**src/rtl/brick_hit_ctrl.sv**
```systemverilog
// brick_hit_ctrl
//   Collision controller for a 3-row brick wall. When a ball position is
//   strobed in, the controller locates which brick (if any) the position
//   falls on. If that brick is still alive it destroys it, pulses hit and
//   bumps a saturating score.
//
//   Ports
//     clk        system clock, all state changes on its rising edge
//     rst        asynchronous active-high reset
//     pos_valid  one-cycle strobe, bv_pos/bh_pos valid this cycle
//     bv_pos     ball vertical pixel position (11 bits)
//     bh_pos     ball horizontal pixel position (11 bits)
//     new_level  one-cycle pulse, restores every brick
//     arr        brick-alive map, bit row*COLS+col, 1 = present
//     hit        one-cycle pulse when a brick is destroyed
//     hit_idx    index of the last destroyed brick, held between hits
//     busy       high whenever the FSM is outside IDLE
//     score      destroyed-brick count since reset, saturates at 1023
//     all_clear  high when no brick is left (combinational from arr)
//
//   Handshake: pos_valid is only sampled while busy is low. A strobe that
//   arrives while busy is high is dropped, not queued. new_level overrides
//   everything, including a strobe in the same cycle.
module brick_hit_ctrl #(
   parameter int BRICK_W   = 80,
   parameter int BRICK_H   = 20,
   parameter int BRICK_TOP = 40,
   parameter int COLS      = 8
) (
   input  logic        clk,
   input  logic        rst,
   input  logic        pos_valid,
   input  logic [10:0] bv_pos,
   input  logic [10:0] bh_pos,
   input  logic        new_level,
   output logic [23:0] arr,
   output logic        hit,
   output logic [4:0]  hit_idx,
   output logic        busy,
   output logic [9:0]  score,
   output logic        all_clear
);

   localparam logic [1:0] S_IDLE   = 2'd0;
   localparam logic [1:0] S_LOCATE = 2'd1;
   localparam logic [1:0] S_CHECK  = 2'd2;
   localparam logic [1:0] S_CLEAR  = 2'd3;

   // Comparisons run at 12 bits, so the largest 11-bit input can never
   // wrap against a field limit.
   localparam logic [11:0] V_TOP  = 12'(BRICK_TOP);
   localparam logic [11:0] V_ROW1 = 12'(BRICK_TOP + BRICK_H);
   localparam logic [11:0] V_ROW2 = 12'(BRICK_TOP + 2 * BRICK_H);
   localparam logic [11:0] V_END  = 12'(BRICK_TOP + 3 * BRICK_H);
   localparam logic [11:0] H_END  = 12'(COLS * BRICK_W);

   logic [1:0]  state;
   logic [10:0] bv_r;
   logic [10:0] bh_r;
   logic        in_field_r;
   logic [4:0]  idx_r;

   logic [11:0] bv_x;
   logic [11:0] bh_x;
   logic        in_field_n;
   logic [1:0]  row_n;
   logic [4:0]  col_n;
   logic [4:0]  idx_n;

   // Brick lookup by compare chain. Using >= puts a boundary pixel on the
   // lower/right brick.
   always_comb begin
      bv_x       = {1'b0, bv_r};
      bh_x       = {1'b0, bh_r};
      in_field_n = (bv_x >= V_TOP) && (bv_x < V_END) && (bh_x < H_END);
      if (bv_x >= V_ROW2)
         row_n = 2'd2;
      else if (bv_x >= V_ROW1)
         row_n = 2'd1;
      else
         row_n = 2'd0;
      col_n = 5'd0;
      for (int c = 1; c < COLS; c++) begin
         if (bh_x >= 12'(c * BRICK_W))
            col_n = 5'(c);
      end
      idx_n = 5'(int'(row_n) * COLS) + col_n;
   end

   always_ff @(posedge clk or posedge rst) begin
      if (rst) begin
         state      <= S_IDLE;
         arr        <= 24'hFFFFFF;
         hit        <= 1'b0;
         hit_idx    <= 5'd0;
         score      <= 10'd0;
         bv_r       <= 11'd0;
         bh_r       <= 11'd0;
         in_field_r <= 1'b0;
         idx_r      <= 5'd0;
      end else begin
         hit <= 1'b0;
         if (new_level) begin
            // Reload aborts any lookup in flight; score is kept.
            arr   <= 24'hFFFFFF;
            state <= S_IDLE;
         end else begin
            case (state)
               S_IDLE: begin
                  if (pos_valid) begin
                     bv_r  <= bv_pos;
                     bh_r  <= bh_pos;
                     state <= S_LOCATE;
                  end
               end
               S_LOCATE: begin
                  in_field_r <= in_field_n;
                  idx_r      <= idx_n;
                  state      <= S_CHECK;
               end
               S_CHECK: begin
                  if (in_field_r && arr[idx_r])
                     state <= S_CLEAR;
                  else
                     state <= S_IDLE;
               end
               S_CLEAR: begin
                  arr[idx_r] <= 1'b0;
                  hit        <= 1'b1;
                  hit_idx    <= idx_r;
                  if (score != 10'd1023)
                     score <= score + 10'd1;
                  state <= S_IDLE;
               end
               default: state <= S_IDLE;
            endcase
         end
      end
   end

   assign busy      = (state != S_IDLE);
   assign all_clear = (arr == 24'd0);

endmodule

```
**config.mk**
```make
export PLATFORM = ihp-sg13g2
export DESIGN_NAME = brick_hit_ctrl
export DESIGN_NICKNAME = d
export VERILOG_FILES = /design/src/rtl/brick_hit_ctrl.sv
export SDC_FILE = /design/constraint.sdc
export NUM_CORES = 1
export LEC_CHECK = 0
export BUFFER_PORTS_ARGS = -buffer_cell sg13g2_buf_2
export CAP_MARGIN = 25
export CELL_PAD_IN_SITES_DETAIL_PLACEMENT = 1
export CELL_PAD_IN_SITES_GLOBAL_PLACEMENT = 1
export CORE_UTILIZATION = 30
export CTS_BUF_LIST = sg13g2_buf_2 sg13g2_buf_4 sg13g2_buf_8
export DETAILED_ROUTE_END_ITERATION = 8
export PLACE_DENSITY = 0.6
export SKIP_LAST_GASP = 1
export SLEW_MARGIN = 20
export SYNTH_ARGS = -nofsm -noshare
export SYNTH_HDL_FRONTEND = slang
export SYNTH_SLANG_ARGS = --single-unit
```
**constraint.sdc**
```tcl
create_clock -name clk -period 1.36 [get_ports clk]
set_input_delay 0.068 -clock clk [delete_from_list [all_inputs] [get_ports clk]]
set_output_delay 0.068 -clock clk [all_outputs]
set_load 0.005 [all_outputs]
```
Yosys cells after proc, flatten, opt, wreduce, memory -nomap -nowiden
Cells that the tools add are included.

operators by class
  eq/ne operators = 5
  add/subtract/negate cells = 2
  bitwise gates (word level) = 3
  muxes and demuxes = 21
  order comparisons = 14
  reductions and logical operators = 12
  shift-type cells = 0
  multipliers = 0
  divide/modulo/power cells = 0

operators by type and width
  operator               count
  $mux 24                2
  $ge 11x9->1 const B    3
  $mux 5                 6
  $and 24x24->24         1
  $logic_not 24->1       1
  $not 24->24            1
  $ge 11x6->1 const B    2
  $ge 11x7->1 const B    2
  $ge 11x8->1 const B    2
  $ge 11x10->1 const B   1
  $lt 11x10->1 const B   1
  $lt 11x7->1 const B    1
  $add 10x1->10 const B  1
  $ne 10x10->1 const B   1
  $mux 2                 4
  $pmux 2 s4             1
  $lt 5x6->1 const B     1
  $mux 1                 6
  $reduce_and 3->1       2
  $add 5x5->5            1
  $bmux 1 s5             1
  $demux 1 s5            1
  $ge 5x1->1 const B     1
  $eq 2x2->1 const B     2
  other kinds (7)        12

storage, ports and cells
  memories = 0
  register bits = 70
  RAM bits = 0
  bits in latches = 0
  word-level logic and storage cells = 66
  input port bits = 26
  ROM bits = 0

Longest topological paths before layout
  depth after elaboration = 9
  gate-level depth with buffers = 8

Worst setup path after synthesis
OpenSTA, ideal clock, no wires.

  path kind = register to register
  from = register state[0]
  to = register score[5]
  arrival = 870 ps
  cell stages (with the launch flop) = 8
  path buffers = 1
  required time = 1237 ps
  slack = 367 ps
  cells stage by stage = dfrbpq_1 > nor2b_2 > nand2_2 > inv_4 > and2_1 > buf_8 > nand4_1 > xnor2_1

between the ends
  cells in the longest elaborated chain, start to end = 2

RTL lines
  what                        RTL line  source
  from (decl)                 57        logic [1:0] state;
  from (signal assigned)      92        state <= S_IDLE;
  from (signal assigned)      106       state <= S_IDLE;
  from (signal assigned)      113       state <= S_LOCATE;
  $eq 2x2->1                  108       case (state)
  $reduce_and 3->1 (no line)  -
  to (signal assigned)        132       score <= score + 10'd1;
  to (decl)                   40        output logic [9:0] score,

No other way between the ends.
A chain may end at the register's enable or synchronous reset.

Final worst setup path
  from = register arr[17]
  to = output port all_clear

between the ends
  cells in the longest elaborated chain, start to end = 1

RTL lines
  what                               RTL line  source
  from (decl)                        36        output logic [23:0] arr,
  from (signal assigned)             93        arr <= 24'hFFFFFF;
  from (signal assigned)             105       arr <= 24'hFFFFFF;
  from (signal, indexed assignment)  128       arr[idx_r] <= 1'b0;
  $logic_not 24->1                   142       assign all_clear = (arr == 24'd0);
  to (decl)                          41        output logic all_clear

No other way between the ends.

==> impl_results.md <==
- Status: finished, violations left
- Failing checks: max-fanout violations
- Clock Skew: 0.00444 ns
- CP max stage delay: 0.24 ns
- Post-layout util: 38.1%
- RSZ-0062 raised after global routing: no
- Vias in the first global route: 2666
- Post-synth top cells: dfrbpq_1 (64), o21ai_1 (37), inv_1 (32), nand2b_1 (26), mux2_1 (21)
- Post-CTS sizing: 0
- Cts hold-fix bufs: 16
- Synth Register Bits: 64
- Synth area leaders: dfrbpq_1 (56%), mux2_1 (6.8%), o21ai_1 (6.0%)
- Antenna violations before repair: 0
- Crit path max-delay cell type: dfrbpq_1
- Gpl congestion: 0.475
- Synth Cell Area: 5600 um^2
- Cell count after synthesis: 294
- Flop pwr share: 58.2%
- Fmax: 824 MHz
- WL final: 11400 um
- Critical path required time: 1.29 ns
- LEAKAGE: 708 nW
- Cell taking the most area after synthesis: dfrbpq_1
- Die Y: 172 um
- Largest net degree at the start of global routing: 17
- Max-fanout violation count: 1
- Pre-Repair DR Iteration Count: 4
- TNS Setup: 0 ns
- Post-synth top area share: 56.0%
- Synth-to-layout area growth: 22.7%
- # setup viols final: 0
- Most frequent cell after synthesis: dfrbpq_1
- DR WL/cell: 28.3 um
- Share of layout cells above drive strength 1: 20.6%
- TAP cells: 0
- Cell Pwr Density: 802 nW/um^2
- Top Ports: 68
- Synth unique cells: 33
- Count of pins over their slew limit: 0
- GRT Util Overall: 5.53%
- First-pass GRT wire length: 18000 um
- Iteration-0 DRC Markers: 109
- Clock latency at the later pin of the worst-skew pair: 0.33 ns
- Die width: 172 um
- Row count: 35
- Post-CTS setup buffer count: 0
- Routed via count: 2396
- Worst min-delay path class: input port to flip-flop
- Syn Area/Cell: 19.1 um^2
- Crit path cell chain: nand4_1 > or4_1 > nor3_1 > buf_2
- Syn nets: 320
- Setup crit end kind: output port
- Port Buffer Count: 61
- Final Hold Viols: 0
- Max Cap Viol: 0
- Worst-case clock buffer depth: 2
- CTS Buf Count: 17
- # DRC: 0
- Die area: 29500 um^2
- Post-route clock period utilization: 89.3%
- DP Wirelength: 8730 um
- Routed Antenna Nets: 0
- Psw: 0.00113 W
- Internal Power: 0.00438 W
- Post-DR vias/cell: 5.96
- Fin nets: 430
- Critical path launch point type: flip-flop
- Clk sinks: 64
- Most used DFF post-synth: dfrbpq_1
- Worst Path Max Fanout: 4
- Synth warnings: 1
- Clock power frac: 25.2%
- Worst-margin pin slew: 0.319 ns
- Htree depth: 4
- Clock Pin Slew Worst Setup and Hold Paths: 0.03 ns
- Number of diodes: 0
- CTS tree: built
- Combinational group share of total power: 16.6%
- Slew headroom: 87.3%
- Peak VDD IR: 4260 uV
- Critical path type: flip-flop to output port
- CP Data Arrival Time: 1.15 ns
- GRT overflow: 0
- Sw Ratio: 20.5%
- Starting Density: 31.1%
- Register area share after synthesis: 56.0%
- Core box area: 18000 um^2
- Min Tclk post-route: 1.21 ns
- CTS root buffer: buf_4
## per-layer routing
| metal | share of wire [%] | wire, um | vias to the layer above | global-route usage, % |
|---|---|---|---|---|
| Metal5 | 0 | 0 | - | 0 |
| Metal4 | 0.37 | 42 | 0 | 0 |
| Metal3 | 45 | 5090 | 10 | 8.65 |
| Metal2 | 55 | 6250 | 1106 | 14.0 |
| Metal1 | - | - | 1280 | - |
## path summary, 6_finish.rpt
check                           cells after the start  slack, ns   endpoint      start
max in group asynchronous                           5       0.57    bh_r[4]        rst
worst min-delay path                                3       0.02   state[0]  pos_valid
worst max register to register                      4       0.15   state[1]   idx_r[0]
worst min register to register                      1       0.30   score[5]   score[5]
worst max-delay path                                4       0.15  all_clear    arr[17]
min in group asynchronous                           3       0.38    arr[17]        rst
## cell usage in the layout, fill, tap and decap left out, drive strengths merged, types with 9 or more instances in the layout
master       instances
buf                101
dfrbpq              64
dlygate4sd3         17
inv                 33
mux2                21
nand2               13
nand2b              26
nand4                9
nor2                12
o21ai               37
## through the flow
stage	setup slack, ns	cell area (um^2)	total power [W]	hold slack (ns)	instances
final	0.146	6870	0.00551	0.0223	402
after global routing	0.0313	6870	0.00576	0.0137	402
after CTS	0.118	6860	0.00555	0.00946	401
after detailed placement	0.115	6210	0.00413	0.262	368
after global placement	0.162	6210	0.00410	0.259	368
after floorplan	0.367	5600	0.00383	0.199	294
## kinds of logic after synthesis
logic type,synth area share [%]
simple gates,16.8
compound gates,9.06
xor+xnor,1.81
buf+inv,5.47
flops,56.0
mux,10.9
## sequential cells by signal, summed over array words and instances (netlist names)
register    cells
in_field_r      1
hit_idx         5
score          10
bv_r            9
hit             1
arr            24
idx_r           5
state           2
bh_r            7
## layout make-up
class                      instances  area (um^2)
fill                            1230        11200
sequential                        64         3140
multi-input combinational        187         2160
timing repair buffer             101         1000
clock buffer                      17          392
inverter                          33          187
## power groups by stage
| stage | registers, W | clock network (W) | logic, W |
|---|---|---|---|
| floorplan | 0.00313 | 0 | 0.000704 |
| global placement | 0.00323 | 0 | 0.000870 |
| detailed placement | 0.00324 | 0 | 0.000886 |
| CTS | 0.00321 | 0.00142 | 0.000918 |
| global route | 0.00325 | 0.00151 | 0.00100 |
| finish | 0.00321 | 0.00139 | 0.000915 |
## critical path: cells and delay by family (launching register included)
kind | cells | cell delay [ns]
buffers and inverters | 1 | 0.10
DFF | 1 | 0.24
and+or+nand+nor | 3 | 0.48
Power figures use the tool's default switching activity.
